<file path="src/rtl/tug_move_arbiter.sv">
// tug_move_arbiter
//
// Purpose: arbitrates the two players' debounced press pulses for the
// tug-of-war playfield. It enforces a cooldown after every granted move,
// tracks the signed rope position, detects a win, keeps per-player
// saturating scores and sequences the round-over hold and automatic restart.
//
// Optional build macro: TUG_RR_ARB_EN
//   When defined, simultaneous pending presses are served alternately,
//   starting with the side that was not granted most recently. When
//   undefined, simultaneous pending presses cancel each other.
//
// Ports:
//   Clock        in   system clock, all state on posedge
//   Reset        in   synchronous, active-high
//   left_req     in   one-cycle press pulse, left player
//   right_req    in   one-cycle press pulse, right player
//   move_left    out  one-cycle pulse, rope moved one step left
//   move_right   out  one-cycle pulse, rope moved one step right
//   pos          out  signed rope position, negative = left side
//   left_score   out  left wins, saturating at 7
//   right_score  out  right wins, saturating at 7
//   round_over   out  high throughout the round-over hold
//   winner_left  out  valid while round_over, 1 = left won
module tug_move_arbiter #(
    parameter int HALF        = 4,
    parameter int COOLDOWN    = 4,
    parameter int HOLD_CYCLES = 8,
    parameter int POS_W       = 4
) (
    input  logic                    Clock,
    input  logic                    Reset,
    input  logic                    left_req,
    input  logic                    right_req,
    output logic                    move_left,
    output logic                    move_right,
    output logic signed [POS_W-1:0] pos,
    output logic [2:0]              left_score,
    output logic [2:0]              right_score,
    output logic                    round_over,
    output logic                    winner_left
);

    localparam logic [1:0] ST_PLAY = 2'd0;
    localparam logic [1:0] ST_COOL = 2'd1;
    localparam logic [1:0] ST_OVER = 2'd2;

    localparam int COOL_W = $clog2(COOLDOWN + 1);
    localparam int HOLD_W = $clog2(HOLD_CYCLES + 1);

    localparam logic signed [POS_W-1:0] POS_WIN_LEFT  = POS_W'(-HALF);
    localparam logic signed [POS_W-1:0] POS_WIN_RIGHT = POS_W'(HALF);
    localparam logic signed [POS_W-1:0] POS_ONE       = POS_W'(1);

    // Score increment that sticks at the top value instead of wrapping.
    function automatic logic [2:0] sat_inc(input logic [2:0] score);
        if (score == 3'd7) begin
            sat_inc = score;
        end else begin
            sat_inc = score + 3'd1;
        end
    endfunction

    logic [1:0]        state_r, state_s;
    logic              pend_l_r, pend_l_s;
    logic              pend_r_r, pend_r_s;
    logic [COOL_W-1:0] cool_cnt_r, cool_cnt_s;
    logic [HOLD_W-1:0] hold_cnt_r, hold_cnt_s;
    logic signed [POS_W-1:0] pos_s;
    logic [2:0]        left_score_s, right_score_s;
    logic              move_left_s, move_right_s;
    logic              round_over_s, winner_left_s;
    logic              grant_l_s, grant_r_s;
    logic signed [POS_W-1:0] new_pos_s;
`ifdef TUG_RR_ARB_EN
    // 1 = left was granted most recently, 0 = right was
    logic              last_grant_r, last_grant_s;
`endif

    // Next-state logic: arbitration, cooldown/hold sequencing and win detection.
    always_comb begin
        state_s       = state_r;
        pend_l_s      = pend_l_r;
        pend_r_s      = pend_r_r;
        cool_cnt_s    = cool_cnt_r;
        hold_cnt_s    = hold_cnt_r;
        pos_s         = pos;
        left_score_s  = left_score;
        right_score_s = right_score;
        move_left_s   = 1'b0;
        move_right_s  = 1'b0;
        round_over_s  = round_over;
        winner_left_s = winner_left;
        grant_l_s     = 1'b0;
        grant_r_s     = 1'b0;
        new_pos_s     = pos;
`ifdef TUG_RR_ARB_EN
        last_grant_s  = last_grant_r;
`endif

        case (state_r)
            ST_PLAY: begin
                if (pend_l_r && pend_r_r) begin
`ifdef TUG_RR_ARB_EN
                    // Serve the side that did not win the previous grant.
                    grant_l_s = ~last_grant_r;
                    grant_r_s = last_grant_r;
`else
                    // Simultaneous presses cancel each other.
                    pend_l_s = 1'b0;
                    pend_r_s = 1'b0;
`endif
                end else begin
                    grant_l_s = pend_l_r;
                    grant_r_s = pend_r_r;
                end

                if (grant_l_s || grant_r_s) begin
                    if (grant_l_s) begin
                        pend_l_s    = 1'b0;
                        move_left_s = 1'b1;
                        new_pos_s   = pos - POS_ONE;
                    end else begin
                        pend_r_s     = 1'b0;
                        move_right_s = 1'b1;
                        new_pos_s    = pos + POS_ONE;
                    end
`ifdef TUG_RR_ARB_EN
                    last_grant_s = grant_l_s;
`endif
                    pos_s = new_pos_s;
                    // A winning step goes straight to the hold, skipping cooldown.
                    if (new_pos_s == POS_WIN_LEFT) begin
                        state_s       = ST_OVER;
                        hold_cnt_s    = HOLD_W'(HOLD_CYCLES - 1);
                        round_over_s  = 1'b1;
                        winner_left_s = 1'b1;
                        left_score_s  = sat_inc(left_score);
                    end else if (new_pos_s == POS_WIN_RIGHT) begin
                        state_s       = ST_OVER;
                        hold_cnt_s    = HOLD_W'(HOLD_CYCLES - 1);
                        round_over_s  = 1'b1;
                        winner_left_s = 1'b0;
                        right_score_s = sat_inc(right_score);
                    end else begin
                        state_s    = ST_COOL;
                        cool_cnt_s = COOL_W'(COOLDOWN - 1);
                    end
                end else begin
                    state_s = ST_PLAY;
                end
            end
            ST_COOL: begin
                if (cool_cnt_r == '0) begin
                    state_s = ST_PLAY;
                end else begin
                    cool_cnt_s = cool_cnt_r - COOL_W'(1);
                end
            end
            ST_OVER: begin
                if (hold_cnt_r == '0) begin
                    state_s       = ST_PLAY;
                    pos_s         = '0;
                    pend_l_s      = 1'b0;
                    pend_r_s      = 1'b0;
                    round_over_s  = 1'b0;
                    winner_left_s = 1'b0;
                end else begin
                    hold_cnt_s = hold_cnt_r - HOLD_W'(1);
                end
            end
            default: begin
                state_s = ST_PLAY;
            end
        endcase

        // A new press outranks a same-edge consume, so it is applied last.
        if (state_r != ST_OVER) begin
            pend_l_s = pend_l_s | left_req;
            pend_r_s = pend_r_s | right_req;
        end else begin
            pend_l_s = pend_l_s;
            pend_r_s = pend_r_s;
        end
    end

    // State and registered outputs.
    always_ff @(posedge Clock) begin
        if (Reset) begin
            state_r     <= ST_PLAY;
            pend_l_r    <= 1'b0;
            pend_r_r    <= 1'b0;
            cool_cnt_r  <= '0;
            hold_cnt_r  <= '0;
            pos         <= '0;
            left_score  <= 3'd0;
            right_score <= 3'd0;
            move_left   <= 1'b0;
            move_right  <= 1'b0;
            round_over  <= 1'b0;
            winner_left <= 1'b0;
        end else begin
            state_r     <= state_s;
            pend_l_r    <= pend_l_s;
            pend_r_r    <= pend_r_s;
            cool_cnt_r  <= cool_cnt_s;
            hold_cnt_r  <= hold_cnt_s;
            pos         <= pos_s;
            left_score  <= left_score_s;
            right_score <= right_score_s;
            move_left   <= move_left_s;
            move_right  <= move_right_s;
            round_over  <= round_over_s;
            winner_left <= winner_left_s;
        end
    end

`ifdef TUG_RR_ARB_EN
    // Round-robin history bit.
    always_ff @(posedge Clock) begin
        if (Reset) begin
            last_grant_r <= 1'b0;
        end else begin
            last_grant_r <= last_grant_s;
        end
    end
`endif

endmodule

</file>
<file path="config.mk">
export PLATFORM = asap7
export DESIGN_NAME = tug_move_arbiter
export DESIGN_NICKNAME = d
export VERILOG_FILES = /design/src/rtl/tug_move_arbiter.sv
export SDC_FILE = /design/constraint.sdc
export NUM_CORES = 1
export LEC_CHECK = 0
export ABC_AREA = 1
export BUFFER_PORTS_ARGS = -buffer_cell BUFx2_ASAP7_75t_R
export CORE_MARGIN = 1
export CORE_UTILIZATION = 46
export CORNER = BC
export CTS_CLUSTER_DIAMETER = 5
export CTS_CLUSTER_SIZE = 40
export DETAILED_ROUTE_END_ITERATION = 7
export PLACE_DENSITY = 0.71
export SETUP_SLACK_MARGIN = 2.0
export SYNTH_ARGS = -nofsm -noshare
export SYNTH_HDL_FRONTEND = slang
export SYNTH_SLANG_ARGS = --single-unit
</file>
<file path="constraint.sdc">
# times in ps, capacitances in fF
create_clock -name Clock -period 190 [get_ports Clock]
set_input_delay 38 -clock Clock [delete_from_list [all_inputs] [get_ports Clock]]
set_output_delay 38 -clock Clock [all_outputs]
set_load 1 [all_outputs]
</file>
==> results of run 1 <==
cells in the final DEF, fill, tap and decap left out, types with 6 or more instances in the layout:
master,synthesis,final
NOR2x1_ASAP7_75t_R,12,10
AND2x2_ASAP7_75t_R,8,8
INVx1_ASAP7_75t_R,32,32
AOI21x1_ASAP7_75t_R,16,16
NAND2x2_ASAP7_75t_R,5,8
BUFx3_ASAP7_75t_R,0,22
NAND2x1_ASAP7_75t_R,10,7
DFFHQNx1_ASAP7_75t_R,25,23
NOR2x2_ASAP7_75t_R,4,6
OA21x2_ASAP7_75t_R,11,11
NAND3x1_ASAP7_75t_R,8,8
BUFx2_ASAP7_75t_R,3,21
OAI21x1_ASAP7_75t_R,11,11
stage by stage:
step,setup slack (ps),cell area [sq um],setup TNS (ps),util
finish,-1.82,26.1,-6.90,0.597
global route,-9.05,26.1,-85.2,0.597
CTS,-4.87,25.9,-35.6,0.592
detailed placement,-5.34,25.0,-20.4,0.572
global placement,-0.772,25.0,-0.772,0.572
floorplan,-1.03,21.2,-1.03,-
path summary, 6_finish.rpt:
path	start	to	slack, ps	cells after the start
setup / recovery	pend_r_r$_SDFF_PP0_	left_score[2]$_SDFFE_PP0P_	-2	8
hold / removal	right_req	pend_r_r$_SDFF_PP0_	24	3
setup reg to reg	pend_r_r$_SDFF_PP0_	left_score[2]$_SDFFE_PP0P_	-2	8
hold reg to reg	right_score[2]$_SDFFE_PP0P_	right_score[2]$_SDFFE_PP0P_	38	1
tightest hold or removal path, stage by stage:
cell and delay (ps):
BUFx2_ASAP7_75t_R 10, AO21x1_ASAP7_75t_R 13, AND2x2_ASAP7_75t_R 14
layout make-up:
type                    count  share of cell area
well taps                  48              0.0536
multi-input cells         103               0.466
flip-flops and latches     25               0.280
inverters                  38              0.0681
clock buffers               4              0.0112
repair buffers             39               0.121
cell families after synthesis:
family          after synthesis  share of synthesized area
fa+ha+maj                     1                    0.00964
simple gates                 53                      0.282
xor+xnor                      4                     0.0303
flops                        25                      0.344
buf+inv                      41                     0.0944
compound gates               45                      0.240
synthesized netlist by cell type, types with 4 or more instances:
cell and n:
AND2x2_ASAP7_75t_R 8, AO21x1_ASAP7_75t_R 4, AOI21x1_ASAP7_75t_R 16, DFFHQNx1_ASAP7_75t_R 25, INVx1_ASAP7_75t_R 32, INVx2_ASAP7_75t_R 5
NAND2x1_ASAP7_75t_R 10, NAND2x2_ASAP7_75t_R 5, NAND3x1_ASAP7_75t_R 8, NOR2x1_ASAP7_75t_R 12, NOR2x2_ASAP7_75t_R 4, OA21x2_ASAP7_75t_R 11
OAI21x1_ASAP7_75t_R 11
metal layers:
| metal | global-route usage | wire length (um) | up-vias |
|---|---|---|---|
| M1 | - | - | 603 |
| M2 | 0.116 | 128 | 740 |
| M3 | 0.120 | 164 | 46 |
| M4 | 0.0182 | 25 | 14 |
| M5 | 0.0224 | 13 | 0 |
| M6 | 0 | 0 | 0 |
| M7 | 0 | 0 | - |
report_power, final:
part	leakage (nW)	switching (mW)	internal, mW
registers	4.16	0.0113	0.217
logic	12.5	0.0916	0.0721
clock network	0.174	0.0605	0.0284
total	16.9	0.163	0.318
sequential cells by signal (all words and copies together), names as in the netlist:
| register | cells |
|---|---|
| cool_cnt_r | 3 |
| pend_r_r | 1 |
| state_r | 2 |
| winner_left | 1 |
| move_left | 1 |
| left_score | 3 |
| right_score | 3 |
| pos | 4 |
| round_over | 1 |
| move_right | 1 |
| hold_cnt_r | 4 |
| pend_l_r | 1 |
repair_timing:
action | CTS | global route
endpoints found under the setup margin | 11 | 18
pin swaps | 12 | 11
setup buffers | 4 | 2
gates resized for setup | 4 | 2
==> qor.json, run 1 <==
{
  "die-area_sq_um": 77.1,
  "ys_seq_elements": 25,
  "ctsRootBufferMaster": "BUFx2_ASAP7_75t_R",
  "maximum_number_of_pins_on_one_net_before_global_route_repair": 15,
  "synth_cell_type_count": 25,
  "layout.filler_cells": 218,
  "rows": 24,
  "worst_skew_pair.late_latency_ps": 37,
  "cts.hold.buffers_added": 0,
  "floorplan.core_area_sq_um": 43.7,
  "power_density_nw_per_um2": 18400,
  "synth-warning-count": 1,
  "power.leakage_nw": 16.9,
  "areaGrowthSynthToFinish_pct": 23.4,
  "power.ir.vdd_worst_mv": 3.67,
  "async_flop_share": 0,
  "initial_utilization": 0.484,
  "vias_in_the_first_global_route": 1386,
  "numCtsBuffers": 3,
  "dr.first_iter.drc_count": 10,
  "clk_pin_slew_worst_paths_ps": 31,
  "worstPathMaxFanout": 7,
  "worstSetupEndpointType": "register",
  "layout-drive-gt1-share": 0.435,
  "slew-limit-headroom": 0.836,
  "design.portCount": 18,
  "via_count_of_the_routed_design": 1403,
  "die_h_um": 8.78,
  "grt_pass1_wl_um": 569,
  "violated_checks": "setup timing",
  "crit_required_ps": 216,
  "outcome": "finished, violations left",
  "antenna_violating_nets_post_route": 0,
  "drt_pre_antenna_iters": 4,
  "postSynthNetCount": 174,
  "grt.overflow.total": 0,
  "num_antenna_cells": 0,
  "synthDominantAreaCellType": "DFFHQNx1_ASAP7_75t_R",
  "critical_path.cell_chain": "NAND2x2, BUFx3, AOI21x1, OAI21x1, NAND3x1, NAND2x2, NAND3x1, AOI21x1",
  "max_cap_viol_count": 0,
  "stdcell_count": 257,
  "final.setup_skew_ps": 3.21,
  "final-seq-area_sq_um": 7.32,
  "setup_slack_ps": -1.82,
  "clock_path_buffers": 2,
  "multi_input_comb_area_sq_um": 12.2,
  "worstMarginPinSlew_ps": 52.6,
  "min_period_over_period": 1.01,
  "timing.hold.worst.class": "in -> reg",
  "setup_viol_count_final": 6,
  "htree_num_levels": 1,
  "drc": 0,
  "synth.top_cells.by_area": "DFFHQNx1_ASAP7_75t_R 34%, AOI21x1_ASAP7_75t_R 8.8%, INVx1_ASAP7_75t_R 6.6%, NAND3x1_ASAP7_75t_R 6.1%, OAI21x1_ASAP7_75t_R 6.1%",
  "place.port_buffers": 17,
  "place.gp.congestion": 0.501,
  "critPathLaunchType": "register",
  "design.final.nets": 215,
  "tritoncts": "built",
  "syn_area_per_cell_sq_um": 0.125,
  "vias_per_cell": 5.46,
  "globalRouteTotalUtil": 0.0572,
  "yosys_most_used_dff": "DFFHQNx1_ASAP7_75t_R",
  "wl_per_cell_um": 1.29,
  "post-synth-top-area-fraction": 0.344,
  "tritoncts_num_sinks": 25,
  "layout_min_cycle_time_ps": 192,
  "rsz0062_at_grt": "yes",
  "placed_insts": 247,
  "yosysSeqAreaShare": 0.344,
  "setup.worst_path.class": "reg -> reg",
  "critical_path_buf_inv_count": 1,
  "arrival_ps": 217,
  "dpl.hpwl_um": 276,
  "finalMaxSlewViolations": 0,
  "die_width_um": 8.78,
  "finalHoldWorstSlack_ps": 23.8,
  "synthesis.instances": 169,
  "max_freq_ghz": 5.21,
  "slowest_stage": "DFFHQNx2_ASAP7_75t_R",
  "synth_area_sq_um": 21.2,
  "hold_violations": 0,
  "routed_wirelength_um": 332,
  "critical_path.top_delay_family": "simple AND/OR/NAND/NOR gates",
  "cpPeakStageDelay_ps": 57,
  "post-layout-total-power_mw": 0.481
}
Note: power is estimated with default switching activity, not from simulation.
==> run 2, diff against run 1 <==
Settings changed: CORE_ASPECT_RATIO set to 1.5.
==> run 2 against run 1 <==
Against the previous run: the flow still finishes with violations (setup timing); via count fell by 2.5%; routed wire length rose by 7.2%; sequential cell count did not move; die area rose by 0.75%; clock power rose by 81%; cell count rose by 1.6%; critical path type unchanged; first-iteration DRC count rose by 80%; register-to-register slack barely moved; combinational power fell by 5%; fmax rose by 0.18%; count of clock-buffer cells in the layout did not move.
==> qor.json, run 2 (synthesized netlist as in run 1, its figures left out) <==
{
  "outcome": "finished, violations left",
  "violated_checks": "setup timing",
  "globalRoutem2Util": 0.107,
  "grt.busiest_layer": "M3",
  "totalNegativeSetupSlack_ps": -3.46,
  "worstMarginPinSlew_ps": 57.5,
  "slowest_stage": "DFFHQNx2_ASAP7_75t_R",
  "power_density_nw_per_um2": 20900,
  "die_h_um": 10.3,
  "initial_utilization": 0.475,
  "final-seq-area_sq_um": 7.30,
  "layout_commonest_cell": "INVx1_ASAP7_75t_R",
  "min_period_over_period": 1.01,
  "worst_skew_pair.late_latency_ps": 39,
  "areaGrowthSynthToFinish_pct": 23.1,
  "most-common-layout-cells": "32 x INVx1_ASAP7_75t_R, 24 x DFFHQNx1_ASAP7_75t_R, 20 x BUFx2_ASAP7_75t_R",
  "ctsRootBufferMaster": "BUFx2_ASAP7_75t_R",
  "place.port_buffers": 17,
  "numCtsBuffers": 3,
  "maximum_number_of_pins_on_one_net_before_global_route_repair": 16,
  "worstPathMaxFanout": 7,
  "drc": 0,
  "rsz0062_at_grt": "yes",
  "wl_per_cell_um": 1.36,
  "cts.hold.buffers_added": 0,
  "rows": 30,
  "timing.hold.worst.class": "in -> reg",
  "critical_path.cell_chain": "NAND2x2, XOR2x2, INVx2, NAND3x1, NAND2x2, NAND3x1, AOI21x1",
  "top_regs": "hold_cnt_r (4), pos (4)",
  "vias_per_cell": 5.24,
  "power.leakage_nw": 16.4,
  "final.setup_skew_ps": 4.75,
  "power.ir.vdd_worst_mv": 9.30,
  "max_cap_viol_count": 0,
  "antenna_violating_nets_post_route": 0,
  "dpl.hpwl_um": 297,
  "arrival_ps": 222,
  "layout_min_cycle_time_ps": 191,
  "final_util": 0.584,
  "critical_path.top_delay_family": "simple AND/OR/NAND/NOR gates",
  "vias_in_the_first_global_route": 1488,
  "floorplan.core_area_sq_um": 44.6,
  "crit_required_ps": 220,
  "setup_slack_ps": -1.47,
  "clk_pin_slew_worst_paths_ps": 36,
  "worstSetupEndpointType": "register",
  "hold_violations": 0,
  "globalRouteTotalUtil": 0.0591,
  "slew-limit-headroom": 0.820,
  "via_count_of_the_routed_design": 1368,
  "cpPeakStageDelay_ps": 58,
  "setup.worst_path.class": "reg -> reg",
  "max_freq_ghz": 5.22,
  "finalHoldWorstSlack_ps": 23.5,
  "routed_wirelength_um": 356,
  "htree_num_levels": 1,
  "num_antenna_cells": 0,
  "drt_pre_antenna_iters": 2,
  "post-layout-total-power_mw": 0.546,
  "grt_util_m3": 0.142,
  "setup_viol_count_final": 6,
  "design.portCount": 18,
  "grt_pass1_wl_um": 617,
  "multi_input_comb_area_sq_um": 12.1,
  "dr.first_iter.drc_count": 18,
  "layout-drive-gt1-share": 0.403,
  "grt.overflow.total": 0,
  "layout.filler_cells": 264,
  "tritoncts": "built",
  "critical_path_buf_inv_count": 1,
  "critPathLaunchType": "register",
  "finalMaxSlewViolations": 0,
  "die-area_sq_um": 77.7,
  "place.gp.congestion": 0.496,
  "die_width_um": 7.54,
  "clock_path_buffers": 2,
  "design.final.nets": 207,
  "tritoncts_num_sinks": 25,
  "grt.m4_usage": 0.0152
}
==> run 2: changes by cell type in the layout (fill, tap and decap cells not counted), sizes merged <==
cell,previous run,this run
BUF,43,35
==> run 2: area by class of cell <==
| cell class | instances | area share |
|---|---|---|
| multi-input cells | 103 | 0.465 |
| flip-flops and latches | 25 | 0.280 |
| repair buffers | 31 | 0.0945 |
| inverters | 38 | 0.0682 |
| well taps | 60 | 0.0671 |
| clock buffers | 4 | 0.0252 |
==> run 2: metrics by stage <==
stage	cells	area (sq um)	setup slack [ps]
global route	261	26.1	-8.55
global placement	255	25.0	2.36
finish	261	26.1	-1.47
floorplan	169	21.2	-1.03
detailed placement	255	25.0	-0.990
CTS	259	25.7	-0.717
==> run 2: per-layer routing <==
| metal | wire length (um) | share of wire |
|---|---|---|
| M5 | 8 | 0.022 |
| M6 | 0 | 0 |
| M7 | 0 | 0 |
| M3 | 210 | 0.59 |
| M4 | 16 | 0.045 |
| M2 | 121 | 0.34 |
==> run 2: timing repair <==
action                                  4_1_cts  5_1_grt
pin swaps                                     2       10
gates cloned                                  0        0
setup buffers                                 0        2
endpoints found under the setup margin        9       14
resized for setup                             1        3
==> run 2: worst paths after layout <==
kind / start / endpoint / slack (ps) / cells past startpoint
max: pend_r_r$_SDFF_PP0_ / left_score[1]$_SDFFE_PP0P_ / -1 / 7
min: right_req / pend_r_r$_SDFF_PP0_ / 23 / 3
max reg2reg: pend_r_r$_SDFF_PP0_ / left_score[1]$_SDFFE_PP0P_ / -1 / 7
min reg2reg: right_score[2]$_SDFFE_PP0P_ / right_score[2]$_SDFFE_PP0P_ / 38 / 1
==> run 2: worst min-delay path, stage by stage <==
cell and delay [ps]:
BUFx2_ASAP7_75t_R 11, AO21x1_ASAP7_75t_R 14, AND2x2_ASAP7_75t_R 14
==> run 2: power by group <==
| group | internal, mW | switching (mW) |
|---|---|---|
| logic | 0.0658 | 0.0904 |
| clock network | 0.0921 | 0.0687 |
| registers | 0.218 | 0.0112 |
==> run 3, diff against run 2 <==
Settings changed: CELL_PAD_IN_SITES_DETAIL_PLACEMENT set to 1, CELL_PAD_IN_SITES_GLOBAL_PLACEMENT set to 2, CORE_UTILIZATION 46 to 34, PLACE_DENSITY 0.71 to 0.78.
==> run 3 against run 2 <==
Against the previous run: the flow still finishes with violations (setup timing); via count rose by 2.7%; critical path depth is 1 higher; register-to-register slack hardly changed; sequential cell count unchanged; final area rose by 1.6%; routed wire length grew 12%; clock skew decreased by 1.1 ps; critical endpoint is now right_score[0]$_SDFFE_PP0P_.
==> qor.json, run 3 (synthesized netlist as in run 1, its figures left out) <==
{
  "areaGrowthSynthToFinish_pct": 25.1,
  "switching_portion_of_total_power": 0.326,
  "tritoncts": "built",
  "design.final.nets": 212,
  "setup.worst_path.class": "reg -> reg",
  "vias_in_the_first_global_route": 1518,
  "power_density_nw_per_um2": 19200,
  "tritoncts_num_sinks": 25,
  "rows": 35,
  "finalMaxSlewViolations": 0,
  "antenna_violating_nets_post_route": 0,
  "grt_pass1_wl_um": 650,
  "place.port_buffers": 17,
  "layout-drive-gt1-share": 0.408,
  "setup_slack_on_the_worst_flop_to_flop_path_ps": -3,
  "numCtsBuffers": 3,
  "htree_num_levels": 1,
  "floorplan.core_area_sq_um": 60.2,
  "hp-start": "left_req",
  "design.portCount": 18,
  "worst_skew_pair.late_latency_ps": 38,
  "drt_pre_antenna_iters": 2,
  "die-area_sq_um": 98.5,
  "die_width_um": 8.44,
  "dpl.hpwl_um": 334,
  "die_h_um": 11.7,
  "initial_utilization": 0.352,
  "cts.hold.buffers_added": 0,
  "dpl_worst_slack_ps": -2.84,
  "violated_checks": "setup timing",
  "via_count_of_the_routed_design": 1405,
  "layout_commonest_cell": "INVx1_ASAP7_75t_R",
  "worstMarginPinSlew_ps": 57.5,
  "clk_pin_slew_worst_paths_ps": 34,
  "rsz0062_at_grt": "yes",
  "drc": 0,
  "pwr-share-comb": 0.311,
  "worstPathMaxFanout": 4,
  "place.gp.congestion": 0.495,
  "power.net_switching_mw": 0.166,
  "vias_per_cell": 5.09,
  "clock_power_share": 0.240,
  "globalRouteTotalUtil": 0.0524,
  "worstSetupEndpointType": "register",
  "most-common-layout-cells": "32 x INVx1_ASAP7_75t_R, 24 x DFFHQNx1_ASAP7_75t_R, 20 x BUFx2_ASAP7_75t_R",
  "outcome": "finished, violations left",
  "setup_viol_count_final": 5,
  "routed_wirelength_um": 397,
  "power.ir.vdd_worst_mv": 3.94,
  "wl_per_cell_um": 1.44,
  "crit_required_ps": 216,
  "timing.hold.worst.class": "in -> reg",
  "num_antenna_cells": 0,
  "layout_min_cycle_time_ps": 193,
  "critPathLaunchType": "register",
  "setup_slack_ps": -2.73,
  "regToRegStartpoint": "pend_r_r$_SDFF_PP0_",
  "min_period_over_period": 1.01,
  "arrival_ps": 219,
  "grt.overflow.total": 0,
  "power_report.internal_total_mw": 0.342,
  "ctsRootBufferMaster": "BUFx2_ASAP7_75t_R",
  "max_cap_viol_count": 0,
  "hold_violations": 0,
  "worstSetupStartpoint": "pend_r_r$_SDFF_PP0_",
  "power.leakage_nw": 16.5,
  "slew-limit-headroom": 0.820,
  "max_freq_ghz": 5.19,
  "clock_path_buffers": 2,
  "top_regs": "hold_cnt_r (4), pos (4)",
  "post-layout-total-power_mw": 0.508,
  "maximum_number_of_pins_on_one_net_before_global_route_repair": 15,
  "dr.first_iter.drc_count": 3,
  "final.setup_skew_ps": 3.62,
  "pwr-share-seq": 0.449
}
[run 3: cell types whose count changed in the layout (fill, tap and decap cells not counted)]
cell,delta
NOR2x2_ASAP7_75t_R,-1
BUFx3_ASAP7_75t_R,+5
NAND2x1_ASAP7_75t_R,+1
NAND2x2_ASAP7_75t_R,-1
NOR2x1_ASAP7_75t_R,+1
BUFx12_ASAP7_75t_R,+1
BUFx24_ASAP7_75t_R,-1
[run 3: final cells by class]
class / count / area (sq um)
Clock buffer: 4 / 0.452
Multi-Input combinational cell: 103 / 12.0
Inverter: 38 / 1.78
Timing Repair Buffer: 36 / 2.90
Tap cell: 70 / 2.04
Sequential cell: 25 / 7.30
Fill cell: 417 / 33.7
[run 3: what timing repair did]
action | CTS | global route
cloned | 0 | 0
setup buffers | 3 | 4
endpoints found under the hold margin | 0 | 0
setup endpoints to repair | 9 | 15
resized for setup | 1 | 1
pin swaps | 7 | 9
[run 3: path summary, 6_finish.rpt]
path	end	depth (start not counted)
max	right_score[0]$_SDFFE_PP0P_	8
max reg2reg	right_score[0]$_SDFFE_PP0P_	8
min	pend_l_r$_SDFF_PP0_	3
min reg2reg	right_score[2]$_SDFFE_PP0P_	1
[run 3: power by group through the flow]
stage	Sequential, mW	Clock, mW	Combinational (mW)
after detailed placement	0.235	0	0.150
final	0.228	0.122	0.158
after global routing	0.229	0.128	0.166
after floorplan	0.235	0	0.118
after global placement	0.235	0	0.147
after CTS	0.228	0.124	0.153
[run 3: through the flow]
stage / TNS, ps / std cells / utilization / hold slack (ps) / instance area [sq um]
after CTS: -4.59 / 272 / 0.433 / 24.6 / 26.1
after global routing: -84.9 / 276 / 0.440 / 24.1 / 26.5
after floorplan: -1.03 / 169 / - / 35.4 / 21.2
final: -6.72 / 276 / 0.440 / 24.9 / 26.5
after detailed placement: -2.84 / 265 / 0.420 / 36.9 / 25.3
after global placement: 0 / 265 / 0.420 / 36.2 / 25.3
[run 3: critical path, cell delays in order (launching register included)]
cell	delay, ps
DFFHQNx2_ASAP7_75t_R	57
BUFx3_ASAP7_75t_R	18
XNOR2x2_ASAP7_75t_R	22
NOR2x2_ASAP7_75t_R	14
NAND3x2_ASAP7_75t_R	24
NOR2x2_ASAP7_75t_R	16
INVx2_ASAP7_75t_R	10
OAI21x1_ASAP7_75t_R	9
AOI21x1_ASAP7_75t_R	9
[run 3: per-layer routing]
layer	global-route usage	wire length, um	vias up
M5	0.0134	9	0
M4	0.0139	16	10
M2	0.0896	135	769
M1	-	-	597
M7	0	0	-
M3	0.132	236	29
M6	0	0	0
